[config.mk]
export PLATFORM = ihp-sg13g2
export DESIGN_NAME = l2_port_arbiter
export DESIGN_NICKNAME = d
export VERILOG_FILES = /design/src/rtl/l2_port_arbiter_pkg.sv /design/src/rtl/l2_port_arbiter_sat_counter.sv /design/src/rtl/l2_port_arbiter.sv
export SDC_FILE = /design/constraint.sdc
export NUM_CORES = 1
export LEC_CHECK = 0
export BUFFER_PORTS_ARGS = -buffer_cell sg13g2_buf_2
export CORE_AREA = 18 18 235 238
export DETAILED_ROUTE_END_ITERATION = 10
export DIE_AREA = 0 0 253 256
export PLACE_DENSITY_LB_ADDON = 0.05
export SYNTH_ARGS = -nofsm -noshare
export SYNTH_HDL_FRONTEND = slang
export SYNTH_SLANG_ARGS = --single-unit
[constraint.sdc]
create_clock -name clk -period 3.4 [get_ports clk]
set_clock_uncertainty 0.2 [all_clocks]
set_input_delay 0.68 -clock clk [delete_from_list [all_inputs] [get_ports clk]]
set_output_delay 0.68 -clock clk [all_outputs]
set_load 0.05 [all_outputs]
[src/rtl/l2_port_arbiter_pkg.sv]
// Shared LC3-b types for the L2 port arbiter: line/word types, FSM states and requester ids.
package l2_port_arbiter_pkg;

  localparam int unsigned LC3B_ADDR_WIDTH = 16;
  localparam int unsigned LC3B_LINE_WIDTH = 128;

  typedef logic [LC3B_ADDR_WIDTH-1:0] lc3b_word;
  typedef logic [LC3B_LINE_WIDTH-1:0] lc3b_line;

  typedef enum logic [1:0] {
    IDLE,
    SERVE_I,
    SERVE_D
  } l2_arb_state_t;

  typedef enum logic {
    REQ_I,
    REQ_D
  } l2_requester_t;

endpackage

[src/rtl/l2_port_arbiter_sat_counter.sv]
// Saturating up-counter with async active-low reset; holds at all-ones.
module sat_counter #(
  parameter int unsigned WIDTH = 16
) (
  input  logic             clk,
  input  logic             rst_n,
  input  logic             inc,
  output logic [WIDTH-1:0] count
);

  always_ff @(posedge clk or negedge rst_n) begin
    if (!rst_n) begin
      count <= '0;
    end else if (inc && (count != {WIDTH{1'b1}})) begin
      count <= count + WIDTH'(1);
    end
  end

endmodule

[src/rtl/l2_port_arbiter.sv]
// Round-robin arbiter sharing one L2 port between the I-side and D-side L1 miss handlers.
module l2_port_arbiter
  import l2_port_arbiter_pkg::*;
#(
  parameter int unsigned ADDR_WIDTH = 16,
  parameter int unsigned LINE_WIDTH = 128,
  parameter int unsigned CNT_WIDTH  = 16
) (
  input  logic                  clk,
  input  logic                  reset_n,
  input  logic                  i_read,
  input  logic [ADDR_WIDTH-1:0] i_address,
  output logic [LINE_WIDTH-1:0] i_rdata,
  output logic                  i_resp,
  input  logic                  d_read,
  input  logic                  d_write,
  input  logic [ADDR_WIDTH-1:0] d_address,
  input  logic [LINE_WIDTH-1:0] d_wdata,
  output logic [LINE_WIDTH-1:0] d_rdata,
  output logic                  d_resp,
  output logic                  l2_read,
  output logic                  l2_write,
  output logic [ADDR_WIDTH-1:0] l2_address,
  output logic [LINE_WIDTH-1:0] l2_wdata,
  input  logic [LINE_WIDTH-1:0] l2_rdata,
  input  logic                  l2_resp,
  output logic [CNT_WIDTH-1:0]  i_grant_cnt,
  output logic [CNT_WIDTH-1:0]  d_grant_cnt
);

  l2_arb_state_t state, next_state;
  l2_requester_t last_grant;
  logic          req_i, req_d;
  logic          grant_i, grant_d;

  assign i_rdata = l2_rdata;
  assign d_rdata = l2_rdata;

  always_ff @(posedge clk or negedge reset_n) begin
    if (!reset_n) begin
      state <= IDLE;
    end else begin
      state <= next_state;
    end
  end

  // Grant decision in IDLE; completion detect and response routing while serving.
  always_comb begin
    next_state = state;
    grant_i    = 1'b0;
    grant_d    = 1'b0;
    i_resp     = 1'b0;
    d_resp     = 1'b0;
    req_i      = i_read;
    req_d      = d_read | d_write;
    unique case (state)
      IDLE: begin
        if (req_i && req_d) begin
          if (last_grant == REQ_I) begin
            grant_d = 1'b1;
          end else begin
            grant_i = 1'b1;
          end
        end else if (req_d) begin
          grant_d = 1'b1;
        end else if (req_i) begin
          grant_i = 1'b1;
        end
        if (grant_d) begin
          next_state = SERVE_D;
        end else if (grant_i) begin
          next_state = SERVE_I;
        end
      end
      SERVE_I: begin
        if (l2_resp) begin
          i_resp     = 1'b1;
          next_state = IDLE;
        end
      end
      SERVE_D: begin
        if (l2_resp) begin
          d_resp     = 1'b1;
          next_state = IDLE;
        end
      end
      default: next_state = IDLE;
    endcase
  end

  // Command register: captured on the granting edge, held until the L2 completes.
  always_ff @(posedge clk or negedge reset_n) begin
    if (!reset_n) begin
      l2_read    <= 1'b0;
      l2_write   <= 1'b0;
      l2_address <= '0;
      l2_wdata   <= '0;
      last_grant <= REQ_I;
    end else if (grant_d) begin
      l2_address <= d_address;
      l2_write   <= d_write;
      l2_read    <= ~d_write;
      if (d_write) begin
        l2_wdata <= d_wdata;
      end
      last_grant <= REQ_D;
    end else if (grant_i) begin
      l2_address <= i_address;
      l2_write   <= 1'b0;
      l2_read    <= 1'b1;
      last_grant <= REQ_I;
    end else if (i_resp || d_resp) begin
      l2_read  <= 1'b0;
      l2_write <= 1'b0;
    end
  end

  sat_counter #(
    .WIDTH(CNT_WIDTH)
  ) u_i_cnt (
    .clk  (clk),
    .rst_n(reset_n),
    .inc  (i_resp),
    .count(i_grant_cnt)
  );

  sat_counter #(
    .WIDTH(CNT_WIDTH)
  ) u_d_cnt (
    .clk  (clk),
    .rst_n(reset_n),
    .inc  (d_resp),
    .count(d_grant_cnt)
  );

endmodule

[ihp-sg13g2_excerpts/config.mk]
# From ihp-sg13g2/config.mk (excerpt)
# A value set with ?= is a default, which the design's own settings replace.
export DONT_USE_CELLS += \
sg13g2_lgcp_1 \
sg13g2_sighold \
sg13g2_slgcp_1 \
sg13g2_dfrbp_2
export IO_PLACER_V ?= Metal2
export IO_PLACER_H ?= Metal3
export CORE_MARGIN ?= 17.5
export PLACE_DENSITY ?= 0.65
export MIN_ROUTING_LAYER    ?= Metal2
export MAX_ROUTING_LAYER    ?= Metal5
[ihp-sg13g2_excerpts/tech.lef]
# From ihp-sg13g2/lef/sg13g2_tech.lef (excerpt)
LAYER Metal1
  TYPE ROUTING ;
  DIRECTION HORIZONTAL ;
  PITCH 0.42 ;
  WIDTH 0.16 ;
END Metal1
LAYER Metal2
  TYPE ROUTING ;
  DIRECTION VERTICAL ;
  PITCH 0.48 ;
  WIDTH 0.20 ;
END Metal2
LAYER Metal3
  TYPE ROUTING ;
  DIRECTION HORIZONTAL ;
  PITCH 0.42 ;
  WIDTH 0.20 ;
END Metal3
LAYER Metal4
  TYPE ROUTING ;
  DIRECTION VERTICAL ;
  PITCH 0.48 ;
  WIDTH 0.20 ;
END Metal4
LAYER Metal5
  TYPE ROUTING ;
  DIRECTION HORIZONTAL ;
  PITCH 0.42 ;
  WIDTH 0.20 ;
END Metal5
# From ihp-sg13g2/lef/sg13g2_stdcell.lef (excerpt)
SITE CoreSite
  CLASS CORE ;
  SIZE 0.48 BY 3.78 ;
END CoreSite
[ihp-sg13g2_excerpts/setRC.tcl]
# From ihp-sg13g2/setRC.tcl (excerpt)
# kohm/um and pF/um, for estimates until the routed wires are extracted.
set_layer_rc -layer Metal2 -resistance 2.53519E-03 -capacitance 1.69121E-04
set_layer_rc -layer Metal3 -resistance 1.54329E-03 -capacitance 1.82832E-04
set_layer_rc -layer Metal4 -resistance 6.31424E-04 -capacitance 1.66454E-04
set_layer_rc -layer Metal5 -resistance 6.84051E-04 -capacitance 8.57431E-05
set_wire_rc -signal -resistance 2.07259E-03 -capacitance 1.73072E-04
set_wire_rc -clock -resistance 2.48603E-03 -capacitance 1.44812E-04
[ihp-sg13g2_excerpts/cells.lib]
/* Excerpt of the cell library that the flow read, with its values unchanged. Cells: for some kinds
   of gate, the type with the most instances after synthesis (run 1). It also covers part of the
   worst setup path after synthesis (run 1). Delay tables are given for some arcs of that path, cut
   to the rows and columns near its slews and loads. Further tables are examples, with their first
   few index points only. Everything else is left out. */
/* ihp-sg13g2/lib/sg13g2_stdcell_typ_1p20V_25C.lib */
library (sg13g2_stdcell_typ_1p20V_25C) {
  delay_model : table_lookup;
  capacitive_load_unit (1,pf);
  leakage_power_unit : "1pW";
  time_unit : "1ns";
  voltage_unit : "1V";
  nom_temperature : 25;
  nom_voltage : 1.2;
  operating_conditions (sg13g2_stdcell_typ_1p20V_25C) {
    process : 1;
    temperature : 25;
    voltage : 1.2;
  }
  lu_table_template (TIMING_DELAY_7x7ds1) {
    variable_1 : input_net_transition;
    variable_2 : total_output_net_capacitance;
  }
  power_lut_template (passive_POWER_7x1ds1) {
    variable_1 : input_transition_time;
  }
  cell (sg13g2_buf_1) {
    area : 7.2576;
    cell_leakage_power : 110.317;
    pin (X) {
      direction : "output";
      function : "A";
    }
    pin (A) {
      direction : "input";
      capacitance : 0.00226339;
    }
  }
  cell (sg13g2_dfrbpq_1) {
    area : 48.9888;
    cell_leakage_power : 510.516;
    pin (Q) {
      direction : "output";
      function : "IQ";
    }
    pin (CLK) {
      direction : "input";
      capacitance : 0.00276968;
      internal_power () {
        rise_power (passive_POWER_7x1ds1) {
          index_1 ("0.0186, 0.0966, 0.174");
          values ( \
            "0.0110468, 0.0106605, 0.0106869" \
          );
        }
      }
    }
    pin (D) {
      direction : "input";
      capacitance : 0.00141962;
    }
    pin (RESET_B) {
      direction : "input";
      capacitance : 0.00508666;
    }
    ff (IQ,IQN) {
      clear : "RESET_B'";
      clocked_on : "CLK";
      next_state : "D";
    }
  }
  cell (sg13g2_inv_1) {
    area : 5.4432;
    pin (Y) {
      direction : "output";
      function : "!(A)";
      timing () {
        related_pin : "A";
        timing_sense : negative_unate;
        timing_type : combinational;
        cell_rise (TIMING_DELAY_7x7ds1) {
          index_1 ("0.0966, 0.174, 0.3294");
          index_2 ("0.039, 0.0648");
          values ( \
            "0.172342, 0.243951", \
            "0.211237, 0.285953", \
            "0.276414, 0.363301" \
          );
        }
      }
    }
    pin (A) {
      direction : "input";
      capacitance : 0.00286745;
    }
  }
  cell (sg13g2_mux2_1) {
    area : 18.144;
    cell_leakage_power : 246.339;
    pin (X) {
      direction : "output";
      function : "(!S*A0)+(S*A1)";
    }
    pin (A0) {
      direction : "input";
      capacitance : 0.00278055;
    }
    pin (A1) {
      direction : "input";
      capacitance : 0.00288461;
    }
    pin (S) {
      direction : "input";
      capacitance : 0.00505031;
    }
  }
  cell (sg13g2_nand3b_1) {
    area : 12.7008;
    pin (Y) {
      direction : "output";
      function : "!(!A_N*B*C)";
      timing () {
        related_pin : "B";
        timing_sense : negative_unate;
        timing_type : combinational;
        cell_fall (TIMING_DELAY_7x7ds1) {
          index_1 ("0.0186, 0.0966");
          index_2 ("0.001, 0.0234");
          values ( \
            "0.0562315, 0.19242", \
            "0.0810279, 0.225939" \
          );
        }
      }
    }
    pin (A_N) {
      direction : "input";
      capacitance : 0.00222256;
    }
    pin (B) {
      direction : "input";
      capacitance : 0.00297309;
    }
    pin (C) {
      direction : "input";
      capacitance : 0.00298984;
    }
  }
  cell (sg13g2_nor2_1) {
    area : 7.2576;
    cell_leakage_power : 82.9235;
    pin (Y) {
      direction : "output";
      function : "!(A+B)";
    }
    pin (A) {
      direction : "input";
      capacitance : 0.00304068;
    }
    pin (B) {
      direction : "input";
      capacitance : 0.00291906;
    }
  }
}
# Use of the excerpt's cells after synthesis (run 1)

Cells by type:

| cell             | number | area (um^2) |
|---|---|---|
| buf_1            | 259    | 1,879.7 |
| dfrbpq_1         | 181    | 8,867.0 |
| mux2_1           | 165    | 2,993.8 |
| nor2_1           | 18     | 130.6 |
| inv_1            | 12     | 65.3 |
| nand3b_1         | 2      | 25.4 |
| other types (24) | 119    | 1,339.0 |
| total            | 756    | 15,300.8 |

# Slew, load and delay along the worst setup path after synthesis (run 1)

OpenSTA, ideal clock, no wires.

Path kind: input port to output port
Input arrival: 0.6800 ns

Arcs:

| cell     | pins | edges      | slew at the input (ns) | fanout | load capacitance (pF) | arc delay (ns) |
|---|---|---|---|---|---|---|
| nand3b_1 | B->Y | rise->fall | 0.0000                 | 4      | 0.0168                | 0.1447 |
| inv_1    | A->Y | fall->rise | 0.1635                 | 4      | 0.0586                | 0.2625 |

Arrival: 1.0872 ns
Data required time: 2.5200 ns
Path slack: 1.4328 ns

==> flow_metrics.tcl, run 1 <==
set metrics [dict create \
    status "finished with violations" \
    violations "fanout limit" \
    final_cell_mix "buf_2 (348), dfrbpq_1 (181), mux2_1 (165)" \
    row_count 57 \
    cellPowerDensity_nw_per_um2 563.0 \
    crit_type "in2out" \
    die_h_um 256 \
    areaGrowthSynthToFinish_pct 18.85 \
    cp_slowest_stage_delay_ns 0.24 \
    slew_headroom_pct 83.06 \
    layout.cells.non_filler 935 \
    finalPower_mw 10.24 \
    hold_viol_final 0 \
    drv_fanout 1 \
    synth_cells 756 \
    num-fill-cells 2853 \
    preCtsSetupSlack_ns 0.9374 \
    wl_per_cell_um 47.93 \
    num_antenna_cells 0 \
    synth_cell_types 30 \
    max_cap_violations 0 \
    antenna_found_initial 0 \
    syn_area_sq_um 15300 \
    io_pins 730 \
    cts_tree "done" \
    dp.cells 875 \
    synth_seq_cells 181 \
    overflow 0 \
    yosys.area.top_type "dfrbpq_1" \
    fin_crit_ns 2.249 \
    arrival_ns 1.37 \
    drt-initial-drc-count 220 \
    syn-num-nets 1050 \
    postCtsSetupRepairBufs 0 \
    dieArea_sq_um 64770 \
    grt_use_total_pct 8.776 \
    vias_per_cell 6.171 \
    cts_hold_buf 0 \
    portBuffers 345 \
    dr_wl_metal3_mm 20.31 \
    drive_gt1_share_pct 42.99 \
    fin_tns_setup_ns 0 \
    fin_area_sq_um 18190 \
    avgSynthCellArea_sq_um 20.24 \
    ys_seq_area_share_pct 57.95 \
    vdd_drop_max_v 0.004504 \
    critical_path.most_common_cell "buf_2" \
    dpl.hpwl_mm 37.84 \
    setup_viol 0 \
    fmax_mhz 444.7 \
    cts_resized 0 \
    required_ns 2.52 \
    cp_cell_sequence "buf_2 > nand3b_1 > inv_1 > buf_2" \
    yosys_warnings 1 \
    wl_metal4_mm 1.376 \
    dpl_cell_area_sq_um 16620 \
    taps 0 \
    metal2Wirelength_mm 23.05 \
    end_kind "output port" \
    fp.dieW_um 253 \
    grt_pass1_vias 6393 \
    startpoint_type "input port" \
    synth_ff_type "dfrbpq_1" \
    vias 5770 \
    slew_violations 0 \
    start_util_pct 32.80 \
    highest_layer "Metal5" \
    drc 0 \
    synth.area.top_cells "dfrbpq_1 (58%), mux2_1 (20%), buf_1 (12%), buf_4 (1.1%), a21oi_1 (0.95%)" \
    rsz0062_at_grt "false" \
    h-tree-depth 5 \
    clk_latency_ns 0.37 \
    worstHoldPathType "reg2reg" \
    cts-buffers-inserted 49 \
    setup_slack_ns 1.151 \
    yosys.area.top_type_share_pct 57.95 \
    final_common_cell "buf_2" \
    place_congestion 0.6523 \
    core_area_sq_um 46640 \
    clkSinkCount 181 \
    cts_buffer_depth 3 \
    grt_pass1_wl_mm 61.08 \
    crit_fanout 4 \
    ant_nets 0 \
    cts.reportedPaths.clkPinSlew_ns 0.03 \
    final_nets 1220 \
    fin_crit_sh_pct 66.14 \
    cellLeakagePower_nw 1915 \
    ctsRootBufferMaster "buf_8" \
    slowest_stage "nand3b_1" \
    drt-total-wl_mm 44.81 \
    worst_pin_slew_ns 0.4248 \
    firstDrtPassIters 6 \
    grt_max_degree 17 \
]
==> metal layers <==
metal,up-vias,global-route usage [%]
Metal4,24,1.269
Metal2,2809,20.29
Metal5,-,0
Metal1,2755,-
Metal3,182,14.34
==> where the power goes <==
group	switching [mW]	total [mW]	internal (mW)
Sequential	0.385	4.58	4.19
Clock	0.684	2.09	1.41
Combinational	2.31	3.57	1.26
Total	3.38	10.2	6.86
==> sequential cells by signal, summed over array words and instances (netlist names) <==
| register | flops |
|---|---|
| last_grant | 1 |
| l2_address | 16 |
| l2_read | 1 |
| l2_write | 1 |
| state | 2 |
| u_d_cnt.count | 16 |
| u_i_cnt.count | 16 |
| l2_wdata | 128 |
==> cell usage after synthesis, types with 3 or more instances <==
library cell / number
nand3_1: 11
dfrbpq_1: 181
buf_2: 4
and2_1: 6
nand4_1: 5
and3_1: 5
buf_1: 259
buf_4: 12
nand2b_1: 6
buf_8: 3
nand2_1: 17
o21ai_1: 3
xor2_1: 5
a21oi_1: 16
mux2_1: 165
inv_1: 12
xnor2_1: 9
nor2_1: 18
nor2b_1: 3
==> per-stage QoR <==
step | utilization, % | hold slack (ns)
after floorplan | - | 0.1010
after global placement | 35.64 | 0.08750
after detailed placement | 35.64 | 0.09375
after CTS | 38.99 | 0.09881
after global routing | 38.99 | 0.1094
final | 38.99 | 0.09572
==> layout make-up <==
type	instances	area (sq um)	area share, %
clock buffer	49	1504	8.271
clock inverter	11	59.88	0.3292
inverter	13	72.58	0.3991
multi-input combinational	283	4155	22.85
sequential	181	8867	48.76
timing repair buffer	398	3527	19.40
==> cell families after synthesis <==
logic type / after synthesis / share of synthesized area [%]
and+or+nand+nor: 81 / 4.826
DFF: 181 / 57.95
AOI/OAI and AO/OA: 23 / 1.434
xor gates and xnor gates: 14 / 1.328
muxes: 165 / 19.57
buffers and inverters: 292 / 14.89
==> worst max-delay path, delay by kind of cell <==
kind                   cells  cell delay [ns]
buffers and inverters      3             0.44
and+or+nand+nor            1             0.24
==> worst paths after layout <==
check | to | start | cells after the start | slack (ns)
hold / removal | u_d_cnt.count[10] | u_d_cnt.count[10] | 1 | 0.1
max in group asynchronous | l2_wdata[66] | reset_n | 5 | 1.79
hold reg to reg | u_d_cnt.count[10] | u_d_cnt.count[10] | 1 | 0.1
setup / recovery | d_resp | l2_resp | 4 | 1.15
setup reg to reg | l2_address[14] | state[1] | 7 | 1.55
min in group asynchronous | u_d_cnt.count[1] | reset_n | 1 | 0.37
Power figures use the tool's default switching activity.
==> inputs of run 2 (changes only) <==
--- a/config.mk
+++ b/config.mk
@@ -5,10 +5,10 @@
 export SDC_FILE = /design/constraint.sdc
 export NUM_CORES = 1
 export LEC_CHECK = 0
+export ABC_AREA = 1
 export BUFFER_PORTS_ARGS = -buffer_cell sg13g2_buf_2
-export CORE_AREA = 18 18 235 238
+export CORE_UTILIZATION = 35
 export DETAILED_ROUTE_END_ITERATION = 10
-export DIE_AREA = 0 0 253 256
 export PLACE_DENSITY_LB_ADDON = 0.05
 export SYNTH_ARGS = -nofsm -noshare
 export SYNTH_HDL_FRONTEND = slang
==> constraint.sdc (replaced) <==
create_clock -name clk -period 1.8 [get_ports clk]
set_clock_uncertainty 0.2 [all_clocks]
set_input_delay 0.36 -clock clk [delete_from_list [all_inputs] [get_ports clk]]
set_output_delay 0.36 -clock clk [all_outputs]
set_load 0.05 [all_outputs]
==> flow_metrics.tcl, run 2 <==
set metrics [dict create \
    max_cap_violations 0 \
    dp.cells 1022 \
    startpoint_type "flop" \
    fin_tns_setup_ns 0 \
    synth_ff_type "dfrbpq_1" \
    crit_end "d_resp" \
    die_h_um 247.4 \
    slew_violations 0 \
    required_ns 1.24 \
    seqPwrFrac_pct 43.5 \
    holdPathStages 3 \
    final_cell_mix "buf_2 (359), dfrbpq_1 (173), dlygate4sd3_1 (129)" \
    cts_tree "done" \
    p_sw_mw 6.460 \
    drt-total-wl_mm 43.52 \
    num-fill-cells 2505 \
    grt_pass1_vias 7612 \
    arrival_ns 1.09 \
    critical_path.most_common_cell "inv_1" \
    status "finished with violations" \
    end_kind "output port" \
    start_util_pct 35.86 \
    synthTopCellsByCount "buf_1 (279), dfrbpq_1 (181), mux2_1 (128)" \
    cts_buffer_depth 3 \
    cellPowerDensity_nw_per_um2 907.2 \
    crit_fanout 6 \
    cellLeakagePower_nw 1598 \
    grt_use_total_pct 9.052 \
    yosys.area.top_type_share_pct 56.18 \
    final_common_cell "buf_2" \
    synth.area.top_cells "dfrbpq_1 (56%), mux2_1 (15%), buf_1 (13%), nand2_2 (3.0%), nand3_1 (2.1%)" \
    taps 0 \
    p_int_mw 12.98 \
    portBuffers 345 \
    vias 6859 \
    cts.reportedPaths.clkPinSlew_ns 0.03 \
    antenna_found_initial 0 \
    layout.cells.non_filler 1224 \
    cts-buffers-inserted 49 \
    synth_seq_cells 181 \
    core_area_sq_um 44010 \
    dpl.hpwl_mm 33.19 \
    vdd_drop_max_v 0.006495 \
    cp_slowest_stage_delay_ns 0.21 \
    final_nets 1506 \
    ant_nets 0 \
    crit_path_start "state[1]" \
    dieArea_sq_um 61180 \
    avgSynthCellArea_sq_um 18.27 \
    grt_max_degree 17 \
    violations "fanout limit" \
    cp_cell_sequence "inv_1 > nor2_1 > inv_1 > nor2_2 > buf_2" \
    worstHoldPathType "in2reg" \
    r2r_slack_ns 0.16 \
    firstDrtPassIters 4 \
    cts_resized 0 \
    fmax_mhz 607.1 \
    syn-num-nets 1158 \
    setup_viol 0 \
    num_antenna_cells 0 \
    h-tree-depth 5 \
    overflow 0 \
    synth_cells 864 \
    yosysMostFrequentCell "buf_1" \
    largest_reg_flops 128 \
    grt_pass1_wl_mm 61.98 \
    clk_latency_ns 0.37 \
    synth_cell_types 23 \
    r2r_cells 10 \
    slew_headroom_pct 90.04 \
    areaGrowthSynthToFinish_pct 35.75 \
    finalPower_mw 19.44 \
    drc 0 \
    drive_gt1_share_pct 39.05 \
    setup_slack_ns 0.1529 \
    rr_startpoint "u_i_cnt.count[0]" \
    hold_viol_final 0 \
    critPathTopFamily "buffers and inverters" \
    worstSetupPathDepth 5 \
    yosys_warnings 1 \
    drv_fanout 1 \
    top_register "l2_wdata" \
    fin_crit_ns 1.647 \
    pwr-share-clk_pct 20.7 \
    vias_per_cell 5.604 \
    syn_area_sq_um 15780 \
    place_congestion 0.5514 \
    ctsRootBufferMaster "buf_8" \
    fin_crit_sh_pct 91.51 \
    ys_seq_area_share_pct 56.18 \
    row_count 55 \
    rsz0062_at_grt "false" \
    slowest_stage "dfrbpq_1" \
    worst_pin_slew_ns 0.2497 \
    drt-initial-drc-count 312 \
    clkSinkCount 181 \
    preCtsSetupSlack_ns 0.05810 \
    yosys.area.top_type "dfrbpq_1" \
    switching_share_pct 33.23 \
    cp_num_buf_inv 3 \
    wl_per_cell_um 35.55 \
    p_comb_share_pct 35.8 \
    crit_type "reg2out" \
    reg2reg_to "u_i_cnt.count[1]" \
    io_pins 730 \
    fp.dieW_um 247.4 \
]
run 2: changes by cell type after synthesis, sizes merged, moves of 14 or more:
cell	before	now
inv	13	31
mux2	165	128
nand2	18	65
nand2b	6	20
nand3	11	37
o21ai	3	27
run 2: worst register-to-register path: stages (launching register included):
cell,delay [ns]
dfrbpq_2,0.21
nand2_2,0.09
nor3_2,0.09
nand4_1,0.14
nor3_2,0.10
nand3_1,0.12
nor3_2,0.10
nand3_1,0.14
buf_1,0.19
nand3_1,0.07
nand2_1,0.06
run 2: cells by family after synthesis:
family                 Yosys count  synth area share [%]
XOR/XNOR                        14                 1.288
AND/OR/NAND/NOR                173                 10.23
multiplexers                   128                 14.71
buffers and inverters          316                 14.56
flip-flops                     181                 56.18
AO/OA/AOI/OAI                   52                 3.023
run 2: worst min-delay path by stage:
stage | from | endpoint | slack [ns]
after global placement | l2_write | l2_write | 0.09
after CTS | d_address[3] | l2_address[3] | 0.01
after global routing | d_address[3] | l2_address[3] | 0.01
after detailed placement | u_i_cnt.count[3] | u_i_cnt.count[3] | 0.09
final | d_address[3] | l2_address[3] | 0.03
after floorplan | last_grant | last_grant | 0.10
run 2: metal layers:
metal | wire [um] | GRT usage [%]
Metal2 | 21670 | 20.37
Metal3 | 20990 | 15.53
Metal4 | 847 | 0.8169
Metal5 | 8 | 0
run 2: power groups by stage:
stage          registers [mW]  clock network, mW  logic [mW]
3_5_place_dp             8.49                  0        6.73
3_3_place_gp             8.47                  0        6.80
6_report                 8.46               4.03        6.95
2_1_floorplan            11.2                  0        2.31
5_1_grt                  8.60               4.29        7.30
4_1_cts                  8.45               4.09        6.95
run 2: final cells by class:
class	instances	area [sq um]	area share [%]
Sequential cell	181	8881	41.45
Timing Repair Buffer	582	6173	28.81
Multi-Input combinational cell	367	4618	21.55
Clock buffer	52	1526	7.122
Inverter	31	168.7	0.7875
Clock inverter	11	59.88	0.2794
run 2: per-stage QoR:
| stage | hold slack, ns | util (%) | area [sq um] |
|---|---|---|---|
| 2_1_floorplan | 0.1011 | - | 15810 |
| 3_3_place_gp | 0.09117 | 40.06 | 17630 |
| 3_5_place_dp | 0.09034 | 40.06 | 17630 |
| 4_1_cts | 0.01153 | 48.45 | 21320 |
| 5_1_grt | 0.01185 | 48.69 | 21430 |
| 6_report | 0.02849 | 48.69 | 21430 |
run 2: repair_timing:
item,4_1_cts,5_1_grt
hold buffers,129,0
endpoints found under the setup margin,0,9
setup buffers,0,10
hold endpoints to repair,130,0
==> inputs of run 3 (changes only) <==
--- a/config.mk
+++ b/config.mk
@@ -9,7 +9,8 @@
 export BUFFER_PORTS_ARGS = -buffer_cell sg13g2_buf_2
 export CORE_UTILIZATION = 35
 export DETAILED_ROUTE_END_ITERATION = 10
-export PLACE_DENSITY_LB_ADDON = 0.05
+export PLACE_DENSITY = 0.72
 export SYNTH_ARGS = -nofsm -noshare
 export SYNTH_HDL_FRONTEND = slang
 export SYNTH_SLANG_ARGS = --single-unit
+export TNS_END_PERCENT = 20
==> flow_metrics.tcl, run 3 (synthesis results as in run 2) <==
set metrics [dict create \
    worstHoldPathType "in2reg" \
    h-tree-depth 5 \
    vias_per_cell 5.856 \
    status "finished with violations" \
    fin_util_pct 48.59 \
    clk_latency_ns 0.36 \
    metal2Wirelength_mm 23.22 \
    register_area_sq_um 8881 \
    dieArea_sq_um 61180 \
    cts_tree "done" \
    fp.dieW_um 247.4 \
    cellLeakagePower_nw 1635 \
    dr_wl_metal3_mm 22.08 \
    p_sw_mw 6.731 \
    crit_type "reg2out" \
    vdd_drop_max_v 0.009855 \
    violations "fanout limit" \
    dpl.hpwl_mm 33.70 \
    final_cell_mix "buf_2 (362), dfrbpq_1 (173), mux2_1 (128)" \
    place_congestion 0.5933 \
    cellPowerDensity_nw_per_um2 920.9 \
    p_comb_share_pct 36.0 \
    startpoint_type "flop" \
    pwr-share-clk_pct 20.5 \
    setup_viol 0 \
    grt_pass1_vias 7620 \
    drt-total-wl_mm 46.68 \
    ctsRootBufferMaster "buf_8" \
    drt-initial-drc-count 360 \
    finalPower_mw 19.69 \
    dp.cells 1029 \
    areaGrowthSynthToFinish_pct 35.49 \
    drv_fanout 1 \
    multi_input_area_sq_um 4618 \
    slew_headroom_pct 88.72 \
    rsz0062_at_grt "false" \
    fin_crit_ns 1.681 \
    crit_fanout 6 \
    antenna_found_initial 0 \
    num_antenna_cells 0 \
    switching_share_pct 34.18 \
    portBuffers 345 \
    core_area_sq_um 44010 \
    final_common_cell "buf_2" \
    required_ns 1.24 \
    vias 7132 \
    max_cap_violations 0 \
    largest_reg_flops 128 \
    drive_gt1_share_pct 39.66 \
    start_util_pct 35.86 \
    whs_ns 0.01509 \
    wl_per_cell_um 38.32 \
    drc 0 \
    num-fill-cells 2324 \
    final_nets 1502 \
    p_int_mw 12.96 \
    cts-buffers-inserted 49 \
    slew_violations 0 \
    cts.reportedPaths.clkPinSlew_ns 0.03 \
    grt_max_degree 17 \
    hold_viol_final 0 \
    seqPwrFrac_pct 43.4 \
    cts_buffer_depth 3 \
    grt_pass1_wl_mm 65.43 \
    ant_nets 0 \
    fmax_mhz 595.0 \
    wl_metal4_mm 1.384 \
    worst_pin_slew_ns 0.2827 \
    overflow 0 \
    firstDrtPassIters 4 \
    top_register "l2_wdata" \
    end_kind "output port" \
    io_pins 730 \
    layout.cells.non_filler 1218 \
    die_h_um 247.4 \
    clkSinkCount 181 \
    fin_crit_sh_pct 93.37 \
    arrival_ns 1.12 \
    grt_use_total_pct 9.601 \
    row_count 55 \
    taps 0 \
]
[run 3: cell types whose count changed in the layout (fill, tap and decap cells not counted)]
cell,before,now
buf_2,359,362
buf_8,39,40
buf_1,87,79
buf_4,4,5
dlygate4sd3_1,129,126
[run 3: per-stage QoR]
stage	area, sq um	TNS [ns]	worst slack (ns)
after floorplan	15800	-3.930	-0.1676
after global placement	17710	0	0.07226
after detailed placement	17720	-2.652	-0.1162
after CTS	21330	0	0.03661
after global routing	21380	0	0.0006763
final	21380	0	0.1193
[run 3: worst max-delay path, cell delays in order (launching register included)]
cell	delay, ns
dfrbpq_1	0.21
inv_1	0.04
nor2_1	0.08
inv_1	0.08
nor2_2	0.15
buf_2	0.19
[run 3: timing repair]
action,CTS,global route
hold buffers,125,1
resized for setup,0,1
endpoints found under the hold margin,126,1
endpoints found under the setup margin,0,7
setup buffers,0,2
[run 3: power by group through the flow]
stage	Combinational (mW)	Sequential, mW	Clock [mW]
after floorplan	2.30	11.2	0
after global placement	6.74	8.48	0
after detailed placement	6.80	8.52	0
after CTS	7.01	8.48	4.06
after global routing	7.42	8.67	4.27
final	7.10	8.55	4.05
[run 3: cell type report]
cell class,count,share of cell area (%)
Multi-Input combinational cell,367,21.59
Inverter,31,0.7891
Sequential cell,181,41.53
Timing Repair Buffer,578,28.74
Clock buffer,50,7.068
Clock inverter,11,0.2800
[run 3: path summary, 6_finish.rpt]
path	start	to	slack, ns	depth (start not counted)
worst min-delay path	d_wdata[106]	l2_wdata[106]	0.02	2
worst min register to register	u_d_cnt.count[3]	u_d_cnt.count[3]	0.10	2
max in group asynchronous	reset_n	l2_wdata[50]	0.77	3
worst max register to register	last_grant	l2_wdata[51]	0.15	9
worst max-delay path	state[0]	i_resp	0.12	5
min in group asynchronous	reset_n	u_i_cnt.count[0]	0.16	2
[run 3: per-layer routing]
metal	track usage (%)	share of wire [%]	up-vias
Metal5	0	0	-
Metal2	22.03	50	3534
Metal4	0.7387	3.0	0
Metal3	16.24	47	174
Metal1	-	-	3424
